$ cat config.mk
export PLATFORM = asap7
export DESIGN_NAME = encoder_scan
export DESIGN_NICKNAME = d
export VERILOG_FILES = /design/src/rtl/encoder_scan.sv
export SDC_FILE = /design/constraint.sdc
export NUM_CORES = 1
export LEC_CHECK = 0
export ABC_CLOCK_PERIOD_IN_PS = 380
export BUFFER_PORTS_ARGS = -buffer_cell BUFx2_ASAP7_75t_R
export CAP_MARGIN = 20
export CELL_PAD_IN_SITES_DETAIL_PLACEMENT = 0
export CELL_PAD_IN_SITES_GLOBAL_PLACEMENT = 1
export CORE_UTILIZATION = 43
export CORNER = BC
export CTS_CLUSTER_DIAMETER = 50
export CTS_CLUSTER_SIZE = 10
export DETAILED_ROUTE_END_ITERATION = 10
export GPL_TIMING_DRIVEN = 0
export PLACE_DENSITY_LB_ADDON = 0.1
export SLEW_MARGIN = 0
export SYNTH_ARGS = -nofsm -noshare
export SYNTH_HDL_FRONTEND = slang
export SYNTH_SLANG_ARGS = --single-unit
$ cat constraint.sdc
# times in ps, capacitances in fF
create_clock -name clk -period 380 [get_ports clk]
set_clock_uncertainty 15 [all_clocks]
set_input_delay 0 -clock clk [delete_from_list [all_inputs] [get_ports clk]]
set_output_delay 0 -clock clk [all_outputs]
set_load 0.5 [all_outputs]
$ cat src/rtl/encoder_scan.sv
// Sequential 8-to-3 encoder: latches a bit-vector on a load strobe, then
// emits the index of every set bit, lowest first, one per valid/ready transfer.
module encoder_scan #(
    parameter int unsigned N = 3
) (
    input  logic              clk,
    input  logic              rst,
    input  logic              e,
    input  logic [2**N-1:0]   D,
    output logic              busy,
    output logic [N-1:0]      a,
    output logic              v,
    input  logic              rdy,
    output logic [N:0]        cnt,
    output logic              done
);

    localparam int unsigned W = 2**N;

    typedef enum logic [0:0] {StIdle, StScan} state_e;

    state_e         state_q, state_d;
    logic [W-1:0]   p_q, p_d;
    logic [N:0]     cnt_q, cnt_d;
    logic           done_q, done_d;

    logic [N-1:0]   low_idx;
    logic [N:0]     pop_d;
    logic [W-1:0]   p_clr;
    logic           xfer;

    // Priority scan from the top down so the lowest set bit wins.
    always_comb begin
        low_idx = '0;
        for (int i = W - 1; i >= 0; i--) begin
            if (p_q[i]) begin
                low_idx = N'(i);
            end
        end
    end

    always_comb begin
        pop_d = '0;
        for (int i = 0; i < W; i++) begin
            pop_d = pop_d + {{N{1'b0}}, D[i]};
        end
    end

    assign xfer  = (state_q == StScan) && rdy;
    assign p_clr = p_q & ~(W'(1) << low_idx);

    always_comb begin
        state_d = state_q;
        p_d     = p_q;
        cnt_d   = cnt_q;
        done_d  = 1'b0;
        unique case (state_q)
            StIdle: begin
                if (e) begin
                    p_d   = D;
                    cnt_d = pop_d;
                    if (D != '0) begin
                        state_d = StScan;
                    end else begin
                        done_d = 1'b1;
                    end
                end
            end
            StScan: begin
                if (xfer) begin
                    p_d   = p_clr;
                    cnt_d = cnt_q - (N+1)'(1);
                    if (p_clr == '0) begin
                        state_d = StIdle;
                        done_d  = 1'b1;
                    end
                end
            end
            default: state_d = StIdle;
        endcase
    end

    always_ff @(posedge clk) begin
        if (rst) begin
            state_q <= StIdle;
            p_q     <= '0;
            cnt_q   <= '0;
            done_q  <= 1'b0;
        end else begin
            state_q <= state_d;
            p_q     <= p_d;
            cnt_q   <= cnt_d;
            done_q  <= done_d;
        end
    end

    assign busy = (state_q == StScan);
    assign v    = (state_q == StScan);
    assign a    = v ? low_idx : '0;
    assign cnt  = cnt_q;
    assign done = done_q;

endmodule

$ cat asap7_excerpts/config.mk
# Excerpt of asap7/config.mk
# A value set with ?= is a default, which the design's own settings replace.
export DONT_USE_CELLS          = *x1p*_ASAP7* *xp*_ASAP7*
export DONT_USE_CELLS          += SDF* ICG*
export MIN_ROUTING_LAYER       ?= M2
export MIN_CLK_ROUTING_LAYER   ?= M4
export MAX_ROUTING_LAYER       ?= M7
$ cat asap7_excerpts/tech.lef
# Excerpt of asap7/lef/asap7_tech_1x_201209.lef
LAYER M1
  TYPE ROUTING ;
  DIRECTION VERTICAL ;
  PITCH 0.036 ;
  WIDTH 0.018 ;
END M1
LAYER M2
  TYPE ROUTING ;
  DIRECTION HORIZONTAL ;
  WIDTH 0.018 ;
  PITCH 0.045 0.036 ;
END M2
LAYER M3
  TYPE ROUTING ;
  DIRECTION VERTICAL ;
  PITCH 0.036 ;
  WIDTH 0.018 ;
END M3
LAYER M4
  TYPE ROUTING ;
  DIRECTION HORIZONTAL ;
  PITCH 0.048 ;
  WIDTH 0.024 ;
END M4
LAYER M5
  TYPE ROUTING ;
  DIRECTION VERTICAL ;
  PITCH 0.048 ;
  WIDTH 0.024 ;
END M5
LAYER M6
  TYPE ROUTING ;
  DIRECTION HORIZONTAL ;
  PITCH 0.064 ;
  WIDTH 0.032 ;
END M6
LAYER M7
  TYPE ROUTING ;
  DIRECTION VERTICAL ;
  PITCH 0.064 ;
  WIDTH 0.032 ;
  TYPE ROUTING ;
  DIRECTION VERTICAL ;
END M7
# Excerpt of asap7/lef/asap7sc7p5t_28_R_1x_220121a.lef
SITE asap7sc7p5t
  CLASS CORE ;
  SIZE 0.054 BY 0.270 ;
END asap7sc7p5t
$ cat asap7_excerpts/setRC.tcl
# Excerpt of asap7/setRC.tcl
# Resistance in kohm and capacitance in fF, per um of wire. Final timing uses extracted values instead.
set_layer_rc -layer M2 -resistance 4.62311E-02 -capacitance 1.84542E-01
set_layer_rc -layer M3 -resistance 3.63251E-02 -capacitance 1.53955E-01
set_layer_rc -layer M4 -resistance 2.03083E-02 -capacitance 1.89434E-01
set_layer_rc -layer M5 -resistance 1.93005E-02 -capacitance 1.71593E-01
set_layer_rc -layer M6 -resistance 1.18619E-02 -capacitance 1.76146E-01
set_layer_rc -layer M7 -resistance 1.25311E-02 -capacitance 1.47030E-01
set_wire_rc -signal -resistance 3.23151E-02 -capacitance 1.73323E-01
set_wire_rc -clock -resistance 5.13971E-02 -capacitance 1.44549E-01
$ cat asap7_excerpts/cells.lib
/* Excerpt of the cell library that the flow read, with its values unchanged. Cells: for some kinds
   of gate, the type with the most instances after synthesis of run 1. It also covers part of the
   worst setup path after synthesis of run 1. Some of that path's arcs have their delay table, in
   full. Where several tables fit an arc's edges, the slowest sets its delay; tables that set no
   delay on this path are left out. All files have the units and conditions of the first. Everything
   else is left out. */
/* asap7/lib/NLDM/asap7sc7p5t_AO_RVT_FF_nldm_211120.lib.gz */
library (asap7sc7p5t_AO_RVT_FF_nldm_211120) {
  delay_model : table_lookup;
  capacitive_load_unit (1,ff);
  leakage_power_unit : "1pW";
  time_unit : "1ps";
  voltage_unit : "1V";
  nom_temperature : 0;
  nom_voltage : 0.77;
  operating_conditions (PVT_0P77V_0C) {
    process : 1;
    temperature : 0;
    voltage : 0.77;
  }
  lu_table_template (delay_template_7x7_x1) {
    variable_1 : input_net_transition;
    variable_2 : total_output_net_capacitance;
  }
  cell (AO21x1_ASAP7_75t_R) {
    area : 0.08748;
    leakage_power () {
      value : 82.0151;
    }
    pin (Y) {
      direction : output;
      function : "(A1 * A2) + (B)";
      timing () {
        related_pin : "A1";
        timing_sense : positive_unate;
        timing_type : combinational;
        cell_fall (delay_template_7x7_x1) {
          index_1 ("5, 10, 20, 40, 80, 160, 320");
          index_2 ("0.72, 1.44, 2.88, 5.76, 11.52, 23.04, 46.08");
          values ( \
            "14.2571, 16.4411, 20.2241, 27.1479, 40.5492, 67.1766, 120.356", \
            "15.7496, 17.9323, 21.7202, 28.649, 42.0583, 68.6894, 121.87", \
            "18.6259, 20.8265, 24.6215, 31.5558, 44.9752, 71.6158, 124.8", \
            "22.8343, 25.0844, 28.9883, 36.0342, 49.4996, 76.1285, 129.303", \
            "28.8652, 31.261, 35.103, 42.2648, 55.7363, 82.5066, 135.692", \
            "37.7409, 40.306, 44.4185, 51.5643, 65.0574, 91.8543, 145.171", \
            "51.3679, 54.197, 58.655, 65.942, 79.5256, 106.239, 159.547" \
          );
        }
      }
    }
    pin (A1) {
      direction : input;
      capacitance : 0.620008;
      rise_capacitance : 0.620008;
      fall_capacitance : 0.611597;
    }
    pin (A2) {
      direction : input;
      capacitance : 0.634173;
      rise_capacitance : 0.634173;
      fall_capacitance : 0.634001;
    }
    pin (B) {
      direction : input;
      capacitance : 0.634463;
      rise_capacitance : 0.626818;
      fall_capacitance : 0.634463;
    }
  }
}
/* asap7/lib/NLDM/asap7sc7p5t_INVBUF_RVT_FF_nldm_220122.lib.gz */
library (asap7sc7p5t_INVBUF_RVT_FF_nldm_211120) {
  cell (INVx1_ASAP7_75t_R) {
    area : 0.04374;
    leakage_power () {
      value : 32.6162;
    }
    pin (Y) {
      direction : output;
      function : "!A";
    }
    pin (A) {
      direction : input;
      capacitance : 0.683716;
      rise_capacitance : 0.683678;
      fall_capacitance : 0.683716;
    }
  }
}
/* asap7/lib/NLDM/asap7sc7p5t_OA_RVT_FF_nldm_211120.lib.gz */
library (asap7sc7p5t_OA_RVT_FF_nldm_211120) {
  lu_table_template (delay_template_7x7_x1) {
    variable_1 : input_net_transition;
    variable_2 : total_output_net_capacitance;
  }
  cell (OA211x2_ASAP7_75t_R) {
    area : 0.11664;
    pin (Y) {
      direction : output;
      function : "(A1 * B * C) + (A2 * B * C)";
      timing () {
        related_pin : "B";
        timing_sense : positive_unate;
        timing_type : combinational;
        when : "(A1 * A2 * C)";
        cell_fall (delay_template_7x7_x1) {
          index_1 ("5, 10, 20, 40, 80, 160, 320");
          index_2 ("1.44, 2.88, 5.76, 11.52, 23.04, 46.08, 92.16");
          values ( \
            "25.5709, 28.4498, 33.0229, 40.6906, 54.6497, 81.6411, 135.344", \
            "27.1545, 30.0301, 34.6137, 42.2793, 56.2518, 83.2508, 136.919", \
            "30.2822, 33.1619, 37.7473, 45.4664, 59.4371, 86.4662, 140.152", \
            "37.2423, 40.0897, 44.6696, 52.339, 66.1468, 93.1346, 146.809", \
            "48.6831, 51.7503, 56.5542, 64.3494, 78.3568, 105.297, 158.872", \
            "65.2794, 68.6959, 73.9071, 82.1731, 96.3258, 123.216, 176.919", \
            "90.0987, 93.9446, 99.7867, 108.586, 123.282, 150.49, 204.032" \
          );
        }
      }
    }
    pin (A1) {
      direction : input;
      capacitance : 0.541166;
      rise_capacitance : 0.536639;
      fall_capacitance : 0.541166;
    }
    pin (A2) {
      direction : input;
      capacitance : 0.570419;
      rise_capacitance : 0.570067;
      fall_capacitance : 0.570419;
    }
    pin (B) {
      direction : input;
      capacitance : 0.437017;
      rise_capacitance : 0.437017;
      fall_capacitance : 0.430291;
    }
    pin (C) {
      direction : input;
      capacitance : 0.447261;
      rise_capacitance : 0.447261;
      fall_capacitance : 0.439142;
    }
  }
  cell (OA21x2_ASAP7_75t_R) {
    area : 0.10206;
    leakage_power () {
      value : 118.393;
    }
    pin (Y) {
      direction : output;
      function : "(A1 * B) + (A2 * B)";
    }
    pin (A1) {
      direction : input;
      capacitance : 0.618357;
      rise_capacitance : 0.61012;
      fall_capacitance : 0.618357;
    }
    pin (A2) {
      direction : input;
      capacitance : 0.64849;
      rise_capacitance : 0.64849;
      fall_capacitance : 0.648421;
    }
    pin (B) {
      direction : input;
      capacitance : 0.636321;
      rise_capacitance : 0.636321;
      fall_capacitance : 0.629252;
    }
  }
}
/* asap7/lib/NLDM/asap7sc7p5t_SIMPLE_RVT_FF_nldm_211120.lib.gz */
library (asap7sc7p5t_SIMPLE_RVT_FF_nldm_250407) {
  lu_table_template (delay_template_7x7) {
    variable_1 : input_net_transition;
    variable_2 : total_output_net_capacitance;
  }
  cell (FAx1_ASAP7_75t_R) {
    area : 0.20412;
    pin (CON) {
      direction : output;
      function : "(!A * !B) + (!A * !CI) + (!B * !CI)";
      timing () {
        related_pin : "CI";
        timing_sense : negative_unate;
        timing_type : combinational;
        when : "(A * !B)";
        cell_fall (delay_template_7x7) {
          index_1 ("5, 10, 20, 40, 80, 160, 320");
          index_2 ("0.72, 1.44, 2.88, 5.76, 11.52, 23.04, 46.08");
          values ( \
            "10.9892, 14.0294, 19.9788, 31.7355, 55.1373, 101.879, 195.346", \
            "12.4386, 15.5025, 21.48, 33.2613, 56.6808, 103.44, 196.913", \
            "15.3452, 18.5059, 24.4997, 36.3204, 59.7828, 106.553, 200.036", \
            "19.2568, 23.4233, 30.4684, 42.4802, 65.9482, 112.765, 206.252", \
            "24.2047, 29.6151, 38.8998, 53.9053, 78.3794, 125.249, 218.742", \
            "30.1801, 37.2975, 49.3791, 69.267, 100.411, 150.234, 243.798", \
            "37.2115, 46.3424, 62.2412, 88.3059, 129.615, 193.806, 293.949" \
          );
        }
      }
    }
    pin (SN) {
      direction : output;
      function : "(A * B * !CI) + (A * !B * CI) + (!A * B * CI) + (!A * !B * !CI)";
    }
    pin (A) {
      direction : input;
      capacitance : 2.04328;
      rise_capacitance : 2.04328;
      fall_capacitance : 2.0414;
    }
    pin (B) {
      direction : input;
      capacitance : 2.24198;
      rise_capacitance : 2.23871;
      fall_capacitance : 2.24198;
    }
    pin (CI) {
      direction : input;
      capacitance : 1.65129;
      rise_capacitance : 1.64904;
      fall_capacitance : 1.65129;
    }
  }
}
/* asap7/lib/NLDM/asap7sc7p5t_SEQ_RVT_FF_nldm_220123.lib */
library (asap7sc7p5t_SEQ_RVT_FF_nldm_220123) {
  cell (DFFHQNx1_ASAP7_75t_R) {
    area : 0.2916;
    leakage_power () {
      value : 150.698;
    }
    pin (QN) {
      direction : output;
      function : "IQN";
    }
    pin (CLK) {
      direction : input;
      capacitance : 0.52201;
      rise_capacitance : 0.517449;
      fall_capacitance : 0.52201;
    }
    pin (D) {
      direction : input;
      capacitance : 0.62135;
      rise_capacitance : 0.62135;
      fall_capacitance : 0.619256;
    }
    ff (IQN,IQNN) {
      clocked_on : "CLK";
      next_state : "!D";
    }
  }
}
* After elaboration in Yosys (flattened, before gate mapping)
Index checks and enable logic that the tools add are counted.
** Operators by class
- Add/subtract/negate cells :: 8
- Equal/unequal tests :: 2
- Shift-type cells :: 1
- Muxes and demuxes :: 25
- Bitwise operators :: 3
- Reductions and logical operators :: 4
** Operator list (count)
- 2-to-1 mux 3 bit :: 9
- adder 4 x 1 -> 4 bit :: 4
- 2-to-1 mux 8 bit :: 2
- case mux 8 bit (2 select lines) :: 1
- AND 8 bit :: 1
- zero test 8 bit :: 1
- 2-to-1 mux 1 bit :: 8
- 2-to-1 mux 4 bit :: 2
- NOT 8 bit :: 1
- case mux 4 bit (2 select lines) :: 1
- nonzero test 8 bit :: 1
- left shift 1 x 3 -> 8 bit, first input constant :: 1
- adder 3 x 1 -> 4 bit :: 1
- case mux 1 bit (2 select lines) :: 2
- subtractor 4 x 1 -> 4 bit, second input constant :: 1
- adder 2 x 1 -> 3 bit :: 1
- adder 1 x 1 -> 2 bit :: 1
- != test 2 x 1 -> 1 bit, second input constant :: 1
- != test 2 bit, second input constant :: 1
- AND reduction 2 bit :: 1
- logical AND 1 bit :: 1
- NOT 1 bit :: 1
** Word-level totals
- Flip-flop bits (word level) :: 14
- Input port bits :: 12
- Output and inout port bits :: 10
- Word-level logic and storage cells :: 47

* Depth between registers and ports, before layout
Gate-level depths: netlist of run 1.
- Depth in word-level cells :: 15
- Mapped depth :: 11
- Depth with buffers taken out :: 11

* Worst setup path before layout of run 1
No wires, ideal clock.
- Kind :: input to register
- From :: input D[1]
- To :: register cnt_q[1] (netlist: cnt[1])
- Setup time :: 6.9 ps
- Data arrival time :: 266.3 ps
- Required time :: 358.1 ps
- Setup slack :: 91.8 ps
- Stages on the path :: 11
- Path buffers :: 0
- Cell sequence :: INVx1 > FAx1 > FAx1 > INVx1 > FAx1 > INVx1 > FAx1 > OR3x1 > AO21x1 > OA211x2 > OA21x2
** Between the ends
- Word-level cells in the longest chain between the ends :: 9
** RTL lines
- from (decl) :: RTL line 9 : input logic [2**N-1:0] D,
- adder 1 x 1 -> 2 bit :: RTL line 45 : pop_d = pop_d + {{N{1'b0}}, D[i]};
- adder 2 x 1 -> 3 bit :: RTL line 45
- adder 3 x 1 -> 4 bit :: RTL line 45
- adder 4 x 1 -> 4 bit (4 in a row) :: RTL line 45
- 2-to-1 mux 4 bit :: RTL line 59 : if (e) begin
- case mux 4 bit (2 select lines) :: RTL line 57 : unique case (state_q)
- to (signal assigned) :: RTL line 92 : cnt_q <= cnt_d;
- to (decl) :: RTL line 24 : logic [N:0] cnt_q, cnt_d;
No other way between the ends. The select of a mux whose other input is x is not followed.
A chain may end at the register's enable or synchronous reset.

* Worst setup path in the final report of run 1
Same ends and word-level chain as after synthesis.

* The excerpt's cells in the synthesized netlist of run 1
** Instances and area
- INVx1 :: count 21, total area 0.919 sq um
- DFFHQNx1 :: count 14, total area 4.082 sq um
- AO21x1 :: count 11, total area 0.962 sq um
- OA21x2 :: count 10, total area 1.021 sq um
- OA211x2 :: count 7, total area 0.816 sq um
- FAx1 :: count 4, total area 0.816 sq um
- types not in the excerpt (23) :: count 64, total area 6.794 sq um
- total :: count 131, total area 15.411 sq um

* Slew, load and delay along the worst setup path after synthesis of run 1
No wires, ideal clock.
** Launch
- Kind :: input to register
- Input arrival :: 0.0 ps
** Arcs
- INVx1 :: pins A -> Y, edges fall -> rise, slew at the input 0.0 ps, load capacitance 2.24 fF, arc delay 7.6 ps
- FAx1 :: pins B -> CON, edges rise -> fall, slew at the input 14.2 ps, load capacitance 3.32 fF, arc delay 25.6 ps
- FAx1 :: pins CON -> SN, edges fall -> rise, slew at the input 40.2 ps, load capacitance 1.65 fF, arc delay 22.1 ps
- FAx1 :: pins CI -> SN, edges rise -> fall, slew at the input 40.6 ps, load capacitance 0.68 fF, arc delay 35.4 ps
- INVx1 :: pins A -> Y, edges fall -> rise, slew at the input 25.2 ps, load capacitance 1.65 fF, arc delay 13.3 ps
- FAx1 :: pins CI -> CON, edges rise -> fall, slew at the input 16.2 ps, load capacitance 0.68 fF, arc delay 14.1 ps
- INVx1 :: pins A -> Y, edges fall -> rise, slew at the input 18.9 ps, load capacitance 2.04 fF, arc delay 13.1 ps
- FAx1 :: pins A -> SN, edges rise -> fall, slew at the input 16.7 ps, load capacitance 1.99 fF, arc delay 45.8 ps
- OR3x1 :: pins B -> Y, edges fall -> fall, slew at the input 38.7 ps, load capacitance 2.47 fF, arc delay 31.5 ps
- AO21x1 :: pins A1 -> Y, edges fall -> fall, slew at the input 17.6 ps, load capacitance 0.43 fF, arc delay 17.1 ps
- OA211x2 :: pins B -> Y, edges fall -> fall, slew at the input 6.1 ps, load capacitance 0.62 fF, arc delay 24.3 ps
- OA21x2 :: pins A1 -> Y, edges fall -> fall, slew at the input 9.2 ps, load capacitance 0.62 fF, arc delay 16.5 ps
** At the end point
- Data arrival time :: 266.3 ps
- Required time :: 358.1 ps
- Setup slack :: 91.8 ps

==> results of run 1 <==
-- layer usage --
layer	routed length, µm	vias to the layer above	part of all wire (%)	track usage [%]
M1	-	547	-	-
M2	141	702	42	16.1
M3	149	94	44	12.0
M4	36	12	11	2.28
M5	9	0	2.7	1.93
M6	0	0	0	0
M7	0	-	0	0
-- area by class of cell --
cell class	count	area share, %
repair buffers	45	16.2
flip-flops and latches	14	20.2
plain buffers	6	2.59
clock buffers	4	1.66
inverters	21	4.54
multi-input cells	90	48.8
well taps	42	6.05
-- how the worst max path moves through the flow --
stage / from / slack, ps / depth (start not counted) / to
final: D[1] / 90 / 13 / cnt[1]
after global routing: D[1] / 79 / 13 / cnt[1]
after CTS: D[1] / 90 / 13 / cnt[1]
after detailed placement: D[1] / 61 / 12 / cnt[1]
after global placement: D[1] / 63 / 12 / cnt[1]
after floorplan: D[1] / 92 / 11 / cnt[1]
-- logic make-up (layout without fill, tap and decap cells) --
family,count (synthesis),in the layout
flip-flops,14,14
AO/OA/AOI/OAI,48,48
AND/OR/NAND/NOR,36,36
buffers and inverters,27,76
adder cells (fa/ha/maj),4,4
XOR/XNOR,2,2
-- worst register-to-register path, delay by kind of cell (launching register included) --
family | cells | stage delay [ps]
simple gates | 3 | 67
flops | 1 | 51
buf+inv | 3 | 38
compound gates | 1 | 27
-- placed cells by master, fill, tap and decap left out --
master    count
BUFx2        52
INVx1        21
DFFHQNx1     14
AO21x1       11
OA21x2       10
NAND2x1       9
AND2x2        9
OA211x2       7
AND3x1        5
OAI21x1       5
AND4x1        4
AOI21x1       4
FAx1          4
NOR2x1        3
AO32x1        3
AOI211x1      3
OR3x1         3
BUFx3         1
BUFx6f        1
OA22x2        1
OAI22x1       1
XNOR2x2       1
AOI221x1      1
XOR2x2        1
AO221x1       1
OR2x2         1
OR4x1         1
OR5x1         1
AO22x1        1
BUFx4f        1
-- sequential cells by signal, indices dropped and copies added, names as in the netlist --
signal and flops:
p_q 8, cnt 4, busy 1, done 1
-- where the power goes --
| group | internal [mW] | switching (mW) | leakage (nW) | total [mW] |
|---|---|---|---|---|
| sequential | 0.0643 | 0.00853 | 2.26 | 0.0728 |
| clock | 0.0170 | 0.0198 | 0.217 | 0.0368 |
| combinational | 0.0498 | 0.0433 | 9.30 | 0.0930 |
| total | 0.131 | 0.0716 | 11.8 | 0.203 |
-- repair_timing --
| action | CTS | global route |
|---|---|---|
| hold buffers | 25 | 0 |
| setup buffers | 0 | 0 |
| endpoints found under the setup margin | 0 | 0 |
| endpoints found under the hold margin | 13 | 0 |
==> flow_summary.yaml, run 1 <==
clock_network:
  htree_levels: 1
  clkSlewWorstSetupHoldPaths_ps: 21
  clkLatencyLatePin_ps: 32
  cts_resized: 0
  clock-root-buffer: "BUFx2"
  cts_tree: "done"
  clk_path_buf_depth: 2
  cts_num_sinks: 14
  cts_buffers: 3
critical_path:
  reg2reg_to: "p_q[0]"
  cp_slowest_cell: "FAx1"
  cp_data_required_time_ps: 398
  crit_chain: "BUFx2 > BUFx2 > INVx1 > FAx1 > FAx1 > INVx1 > FAx1 > INVx1 > FAx1 > OR3x1 > AO21x1 > OA211x2 > OA21x2"
  critical_path.endpoint_type: "flop"
  critPathArrivalTime_ps: 307
  worstSetupStartpointType: "primary input"
  worstSetupPathType: "in -> reg"
  worst-r2r-cell-count: 7
  crit_buf_inv: 5
  crit_path_max_incr_delay_ps: 52
  path_common_cell: "FAx1"
  critPathTopFamily: "adder cells"
  reg2reg_slack_ps: 176
  rr_startpoint: "busy"
  crit_fanout: 3
synthesis:
  synth_warnings: 1
  synth_simple_gate_area_share_pct: 21.1
  synth_compound_area_share_pct: 35.7
  synth_flop_cell: "DFFHQNx1"
  ys_seq_elements: 14
  synth_top_cell_by_area: "DFFHQNx1"
  synth_common_cells: "21 x INVx1, 14 x DFFHQNx1, 11 x AO21x1"
  synth_area_um2: 15.4
  synth_fa_ha_area_share_pct: 5.30
  synthArstFlopShare_pct: 0
  yosysTopAreaCellShare_pct: 26.5
  avgSynthCellArea_um2: 0.118
  synthCells: 131
  synthTopCellsByArea: "DFFHQNx1 26%, OA21x2 6.6%, AO21x1 6.2%"
  synthXorXnorAreaFrac_pct: 2.08
  synth_fp_nets: 147
  yosysMostFrequentCell: "INVx1"
  synth_comb_area_leader: "compound AO/OA/AOI/OAI gates"
  yosys.cell_types.count: 29
  synth_sequential_area_ratio_pct: 26.5
sta:
  hold-worst-slack_ps: 3.73
  max_slew_margin_pct: 79.6
  tightest_slew_ps: 65.4
  fin_crit_sh_pct: 76.3
  fin_ws_ps: 90.1
  rsz0062_at_grt: "no"
  period_needed_ps: 290
  setup_tns_ps: 0
  hold_viol: 0
  fmax_ghz: 3.45
  setup_violations: 0
  slew_violations: 0
power_and_ir_drop:
  leakagePower_nw: 11.8
  total_power_uw: 203
  powerDensity_mw_per_mm2: 10000
  vdd_drop_max_uv: 2250
route:
  drc: 0
  wl_per_cell_um: 1.52
  drt-total-wl_um: 337
  vias: 1355
  postRouteAntennaNets: 0
  avgViaCountPerCell: 6.10
  drtIter0Drc: 29
  dr.pass1.iters: 4
die:
  rows: 21
  initial_core_util_pct: 45.8
  core-area_um2: 33.7
  chipWidth_um: 7.99
  io_pins: 22
  die_height_um: 7.99
  dieArea_um2: 63.8
global_route:
  grt_overflow: 0
  grt_pass1_wl_um: 558
  grt_max_degree: 12
  grt_usage_pct: 6.59
  grt_pass1_vias: 1247
final_layout:
  drive_above_1_share_pct: 47.2
  fillCellCount: 197
  nets: 197
  area_delta_synth_final_pct: 31.4
  register_area_um2: 4.08
  design_area_um2: 20.3
  multi_input_area_um2: 9.89
  fin_util_pct: 60.1
  antennaDiodeCount: 0
  finalNonFillerCells: 222
hold_path:
  holdPathStages: 6
  worstHoldStart: "D[1]"
  holdPathEnd: "p_q[1]"
  hp-class: "in -> reg"
placement:
  globalplace.congestion: 0.475
  port_buffers: 20
  placedCellCount: 193
  dpl_worst_slack_ps: 61.2
  hpwl_um: 243
  dpl-instance-area_um2: 18.1
status:
  outcome: "finished, final reports clean"
run:
  maxCapViolations: 0
(Power assumes the default switching activity.)
==> run 2, diff against run 1 <==
--- a/config.mk
+++ b/config.mk
@@ -5,12 +5,12 @@
 export SDC_FILE = /design/constraint.sdc
 export NUM_CORES = 1
 export LEC_CHECK = 0
-export ABC_CLOCK_PERIOD_IN_PS = 380
+export ABC_CLOCK_PERIOD_IN_PS = 250
 export BUFFER_PORTS_ARGS = -buffer_cell BUFx2_ASAP7_75t_R
 export CAP_MARGIN = 20
 export CELL_PAD_IN_SITES_DETAIL_PLACEMENT = 0
 export CELL_PAD_IN_SITES_GLOBAL_PLACEMENT = 1
-export CORE_UTILIZATION = 43
+export CORE_UTILIZATION = 38
 export CORNER = BC
 export CTS_CLUSTER_DIAMETER = 50
 export CTS_CLUSTER_SIZE = 10
==> constraint.sdc (replaced) <==
# times in ps, capacitances in fF
create_clock -name clk -period 250 [get_ports clk]
set_clock_uncertainty 15 [all_clocks]
set_input_delay 0 -clock clk [delete_from_list [all_inputs] [get_ports clk]]
set_output_delay 0 -clock clk [all_outputs]
set_load 0.5 [all_outputs]
==> run 2 against run 1 <==
Net effect:
- the run now ends with negative setup slack unresolved
- first-iteration DRC count grew 14%
- critical path type unchanged
- critical endpoint unchanged
- flip-flop and latch count unchanged
- clock power grew 21%
- global-route usage about the same
==> flow_summary.yaml, run 2 (synthesis results as in run 1) <==
critical_path:
  cp_slowest_cell: "FAx1"
  critical_path.endpoint_type: "flop"
  crit_fanout: 3
  crit_chain: "BUFx12f > INVx8 > FAx1 > FAx1 > INVx1 > FAx1 > INVx1 > FAx1 > OR3x1 > AO21x1 > OA211x2 > OA21x2"
  worstSetupPathType: "in -> reg"
  worstSetupStartpointType: "primary input"
  critPathLaunch: "D[0]"
  crit_path_max_incr_delay_ps: 49
  cp_data_required_time_ps: 266
  rr_startpoint: "busy"
  reg2reg_slack_ps: 47
  path_common_cell: "FAx1"
  critPathArrivalTime_ps: 274
final_layout:
  fin_util_pct: 53.5
  final_common_cell: "BUFx2"
  final_cell_mix: "47 x BUFx2, 18 x INVx1, 14 x DFFHQNx1, 11 x AO21x1, 10 x OA21x2"
  finalNonFillerCells: 226
  design_area_um2: 21.0
  largest_reg_flops: 8
  area_delta_synth_final_pct: 36.3
  register_area_um2: 4.08
  multi_input_area_um2: 9.89
  nets: 198
  drive_above_1_share_pct: 48.9
  largest_register: "p_q"
  antennaDiodeCount: 0
  fillCellCount: 223
sta:
  slew_violations: 0
  hold-worst-slack_ps: 1.68
  fin_crit_sh_pct: 103
  fin_ws_ps: -8.72
  rsz0062_at_grt: "yes"
  max_slew_margin_pct: 79.8
  hold_viol: 0
  period_needed_ps: 259
  tightest_slew_ps: 64.7
  fmax_ghz: 3.87
  setup_violations: 2
die:
  rows: 23
  die_height_um: 8.37
  chipWidth_um: 8.37
  core-area_um2: 39.2
  dieArea_um2: 70.0
  initial_core_util_pct: 39.3
  io_pins: 22
route:
  postRouteAntennaNets: 0
  drc: 0
  wl_m2_um: 136
  m4RoutedLength_um: 32
  wl_per_cell_um: 1.50
  dr.pass1.iters: 2
  vias: 1368
  drt-total-wl_um: 340
  drtIter0Drc: 33
  wl_m3_um: 162
  avgViaCountPerCell: 6.05
global_route:
  grt_usage_pct: 6.61
  grt_max_degree: 12
  grt_pass1_wl_um: 584
  grt_overflow: 0
  grt_pass1_vias: 1313
hold_path:
  worstHoldStart: "D[1]"
  hp-class: "in -> reg"
status:
  outcome: "complete, but fails checks"
  violations: "negative setup slack"
placement:
  dpl-instance-area_um2: 18.4
  port_buffers: 20
  hpwl_um: 244
  globalplace.congestion: 0.470
  placedCellCount: 197
clock_network:
  cts_num_sinks: 14
  clk_path_buf_depth: 2
  cts_tree: "done"
  cts_buffers: 3
  clkLatencyLatePin_ps: 31
  clkSlewWorstSetupHoldPaths_ps: 19
  clock-root-buffer: "BUFx2"
  htree_levels: 1
power_and_ir_drop:
  p_clk_share_pct: 14.6
  netSwitchingFraction_pct: 35.6
  powerDensity_mw_per_mm2: 14500
  seq_power_share_pct: 36.3
  p_switching_uw: 109
  p_int_uw: 197
  p_comb_share_pct: 49.0
  vdd_drop_max_uv: 3610
  leakagePower_nw: 12.5
run:
  maxCapViolations: 0
run 2: cell types whose count changed in the layout (fill, tap and decap cells not counted):
cell / delta
INVx3: +1
BUFx3: +3
INVx1: -3
INVx5: +1
BUFx4f: -1
BUFx2: -5
INVx8: +1
BUFx6f: +1
BUFx12f: +2
run 2: layout make-up:
cell class / instances / area share, %
plain buffers: 6 / 2.50
clock buffers: 3 / 1.04
inverters: 21 / 5.27
multi-input cells: 90 / 47.1
flip-flops and latches: 14 / 19.4
well taps: 46 / 6.38
repair buffers: 46 / 18.3
run 2: final timing paths:
kind | endpoint | depth (start not counted)
max | cnt[1] | 12
min | p_q[1] | 6
max reg2reg | p_q[0] | 7
min reg2reg | cnt[0] | 2
run 2: critical path, delay by kind of cell:
| family | cells | cell delay, ps |
|---|---|---|
| buffers and inverters | 4 | 41 |
| and+or+nand+nor | 1 | 31 |
| adders and majority gates | 4 | 141 |
| AOI/OAI and AO/OA | 3 | 59 |
run 2: repair_timing:
action,4_1_cts,5_1_grt
setup endpoints to repair,3,3
hold buffers,23,0
hold endpoints to repair,13,0
setup buffers,3,0
gates cloned,0,0
pin swaps,8,2
gates resized for setup,12,0
run 2: power by group through the flow:
stage | sequential, mW | combinational, mW | clock, mW
floorplan | 0.112 | 0.108 | 0
global placement | 0.114 | 0.132 | 0
finish | 0.111 | 0.150 | 0.0447
CTS | 0.111 | 0.150 | 0.0443
global route | 0.112 | 0.157 | 0.0475
detailed placement | 0.114 | 0.132 | 0
run 2: metal layers:
metal | GRT usage (%) | part of all wire, %
M5 | 1.91 | 2.6
M6 | 0 | 0
M3 | 12.9 | 48
M2 | 15.4 | 40
M4 | 2.00 | 9.4
M7 | 0 | 0
run 2: per-stage QoR:
step	total power, mW	setup WS, ps	setup TNS [ps]
after detailed placement	0.246	-71.0	-221
final	0.305	-8.72	-12.5
after floorplan	0.221	-34.0	-81.2
after CTS	0.305	-9.81	-14.2
after global routing	0.316	-20.2	-39.6
after global placement	0.246	-69.3	-215
==> run 3, diff against run 2 <==
--- a/config.mk
+++ b/config.mk
@@ -17,6 +17,8 @@
 export DETAILED_ROUTE_END_ITERATION = 10
 export GPL_TIMING_DRIVEN = 0
 export PLACE_DENSITY_LB_ADDON = 0.1
+export REMOVE_ABC_BUFFERS = 1
+export SKIP_LAST_GASP = 1
 export SLEW_MARGIN = 0
 export SYNTH_ARGS = -nofsm -noshare
 export SYNTH_HDL_FRONTEND = slang
==> run 3 against run 2 <==
Net effect:
- the run still ends with negative setup slack unresolved
- cell count shrank 2.2%
- clock-buffer cell count is the same
- worst setup slack lost 2.1 ps
- clock power shrank 3%
- combinational power shrank 6%
- critical path depth is the same
- global-route usage is essentially flat
- sequential share of layout area grew 0.47 points
- critical path type unchanged
- critical endpoint unchanged
==> flow_summary.yaml, run 3 (synthesis results as in run 1) <==
final_layout:
  area_delta_synth_final_pct: 33.1
  final_common_cell: "BUFx2"
  register_area_um2: 4.08
  fillCellCount: 219
  nets: 193
  largest_reg_flops: 8
  antennaDiodeCount: 0
  final_cell_mix: "43 x BUFx2, 18 x INVx1, 14 x DFFHQNx1, 11 x AO21x1, 10 x OA21x2"
  multi_input_area_um2: 9.89
  drive_above_1_share_pct: 47.4
  finalNonFillerCells: 221
  largest_register: "p_q"
power_and_ir_drop:
  p_int_uw: 194
  leakagePower_nw: 12.0
  p_clk_share_pct: 14.4
  powerDensity_mw_per_mm2: 14600
  total_power_uw: 300
  p_switching_uw: 106
  p_comb_share_pct: 47.0
  netSwitchingFraction_pct: 35.4
  vdd_drop_max_uv: 3950
  seq_power_share_pct: 38.6
die:
  io_pins: 22
  rows: 23
  die_height_um: 8.37
  initial_core_util_pct: 39.3
  core-area_um2: 39.2
  dieArea_um2: 70.0
  chipWidth_um: 8.37
clock_network:
  cts_num_sinks: 14
  clkSlewWorstSetupHoldPaths_ps: 18
  cts_tree: "done"
  htree_levels: 1
  clk_path_buf_depth: 2
  clkLatencyLatePin_ps: 31
  clock-root-buffer: "BUFx2"
  cts_buffers: 3
hold_path:
  holdPathEnd: "p_q[0]"
  hp-class: "in -> reg"
  holdPathStages: 4
  worstHoldStart: "e"
placement:
  hpwl_um: 249
  port_buffers: 21
  globalplace.congestion: 0.462
  placedCellCount: 192
critical_path:
  crit_fanout: 3
  critPathArrivalTime_ps: 276
  crit_chain: "BUFx12f > INVx5 > FAx1 > FAx1 > INVx1 > FAx1 > INVx1 > FAx1 > OR3x1 > AO21x1 > OA211x2 > OA21x2"
  path_common_cell: "FAx1"
  worstSetupPathType: "in -> reg"
  crit_path_max_incr_delay_ps: 50
  cp_slowest_cell: "FAx1"
  reg2reg_to: "p_q[0]"
  critPathTopFamily: "adder cells"
  crit_buf_inv: 4
  critical_path.endpoint_type: "flop"
  rr_startpoint: "busy"
  worst-r2r-cell-count: 5
  reg2reg_slack_ps: -2
  cp_data_required_time_ps: 265
  worst-path-stages: 12
  worstSetupStartpointType: "primary input"
status:
  violations: "negative setup slack"
  outcome: "complete, but fails checks"
sta:
  hold-worst-slack_ps: 0.463
  tightest_slew_ps: 85.0
  fmax_ghz: 3.83
  rsz0062_at_grt: "yes"
  setup_violations: 4
  max_slew_margin_pct: 73.4
  slew_violations: 0
  period_needed_ps: 261
  hold_viol: 0
  fin_crit_sh_pct: 104
  fin_ws_ps: -10.8
global_route:
  grt_usage_pct: 6.57
  grt_pass1_vias: 1297
  grt_max_degree: 15
  grt_overflow: 0
  grt_pass1_wl_um: 584
route:
  postRouteAntennaNets: 0
  wl_m2_um: 128
  wl_per_cell_um: 1.48
  wl_m3_um: 150
  drc: 0
  dr.pass1.iters: 2
  drt-total-wl_um: 326
  drtIter0Drc: 26
  vias: 1342
  avgViaCountPerCell: 6.07
  m4RoutedLength_um: 36
run:
  maxCapViolations: 0
==> run 3: cell types whose count changed in the layout (fill, tap and decap cells not counted), sizes merged <==
cell / delta
BUF: -5
==> run 3: routing by layer <==
| layer | global-route usage [%] | vias to the layer above | share of wire, % |
|---|---|---|---|
| M1 | - | 538 | - |
| M2 | 15.8 | 703 | 39 |
| M3 | 12.2 | 88 | 46 |
| M4 | 2.42 | 13 | 11 |
| M5 | 1.72 | 0 | 3.4 |
| M6 | 0 | 0 | 0 |
| M7 | 0 | - | 0 |
==> run 3: power by group through the flow <==
stage	Clock, mW	Combinational (mW)	Sequential, mW
2_1_floorplan	0	0.0980	0.116
3_3_place_gp	0	0.122	0.119
3_5_place_dp	0	0.122	0.119
4_1_cts	0.0438	0.140	0.116
5_1_grt	0.0463	0.149	0.117
6_report	0.0432	0.141	0.116
==> run 3: worst max path at each step <==
| stage | start | to |
|---|---|---|
| after floorplan | D[1] | cnt[1] |
| after global placement | D[1] | cnt[1] |
| after detailed placement | D[1] | cnt[1] |
| after CTS | D[0] | cnt[1] |
| after global routing | D[0] | cnt[1] |
| final | D[0] | cnt[1] |
==> run 3: worst min-delay path, delay by kind of cell <==
| kind | cells | cell delay (ps) |
|---|---|---|
| compound gates | 1 | 19 |
| buf+inv | 2 | 27 |
| simple gates | 1 | 13 |
==> run 3: layout make-up <==
class                           instances  share of cell area [%]
Inverter                               21                    5.12
Sequential cell                        14                    19.9
Tap cell                               46                    6.54
Clock buffer                            3                    1.07
Multi-Input combinational cell         90                    48.2
Timing Repair Buffer                   47                    19.2
==> run 3: repair_timing <==
| item | CTS | global route |
|---|---|---|
| endpoints found under the setup margin | 5 | 9 |
| pin swaps | 9 | 0 |
| hold buffers | 22 | 0 |
| resized for setup | 20 | 0 |
| hold endpoints to repair | 13 | 0 |
| setup buffers | 3 | 1 |
==> run 3: per-stage QoR <==
| step | setup TNS, ps | cell area (µm²) | worst slack, ps | util [%] |
|---|---|---|---|---|
| global placement | -224 | 17.8 | -68.6 | 45.3 |
| CTS | -16.9 | 20.4 | -10.1 | 52.1 |
| global route | -94.1 | 20.5 | -23.6 | 52.3 |
| finish | -19.5 | 20.5 | -10.8 | 52.3 |
| detailed placement | -242 | 17.8 | -73.4 | 45.3 |
| floorplan | -98.9 | 14.9 | -38.5 | - |
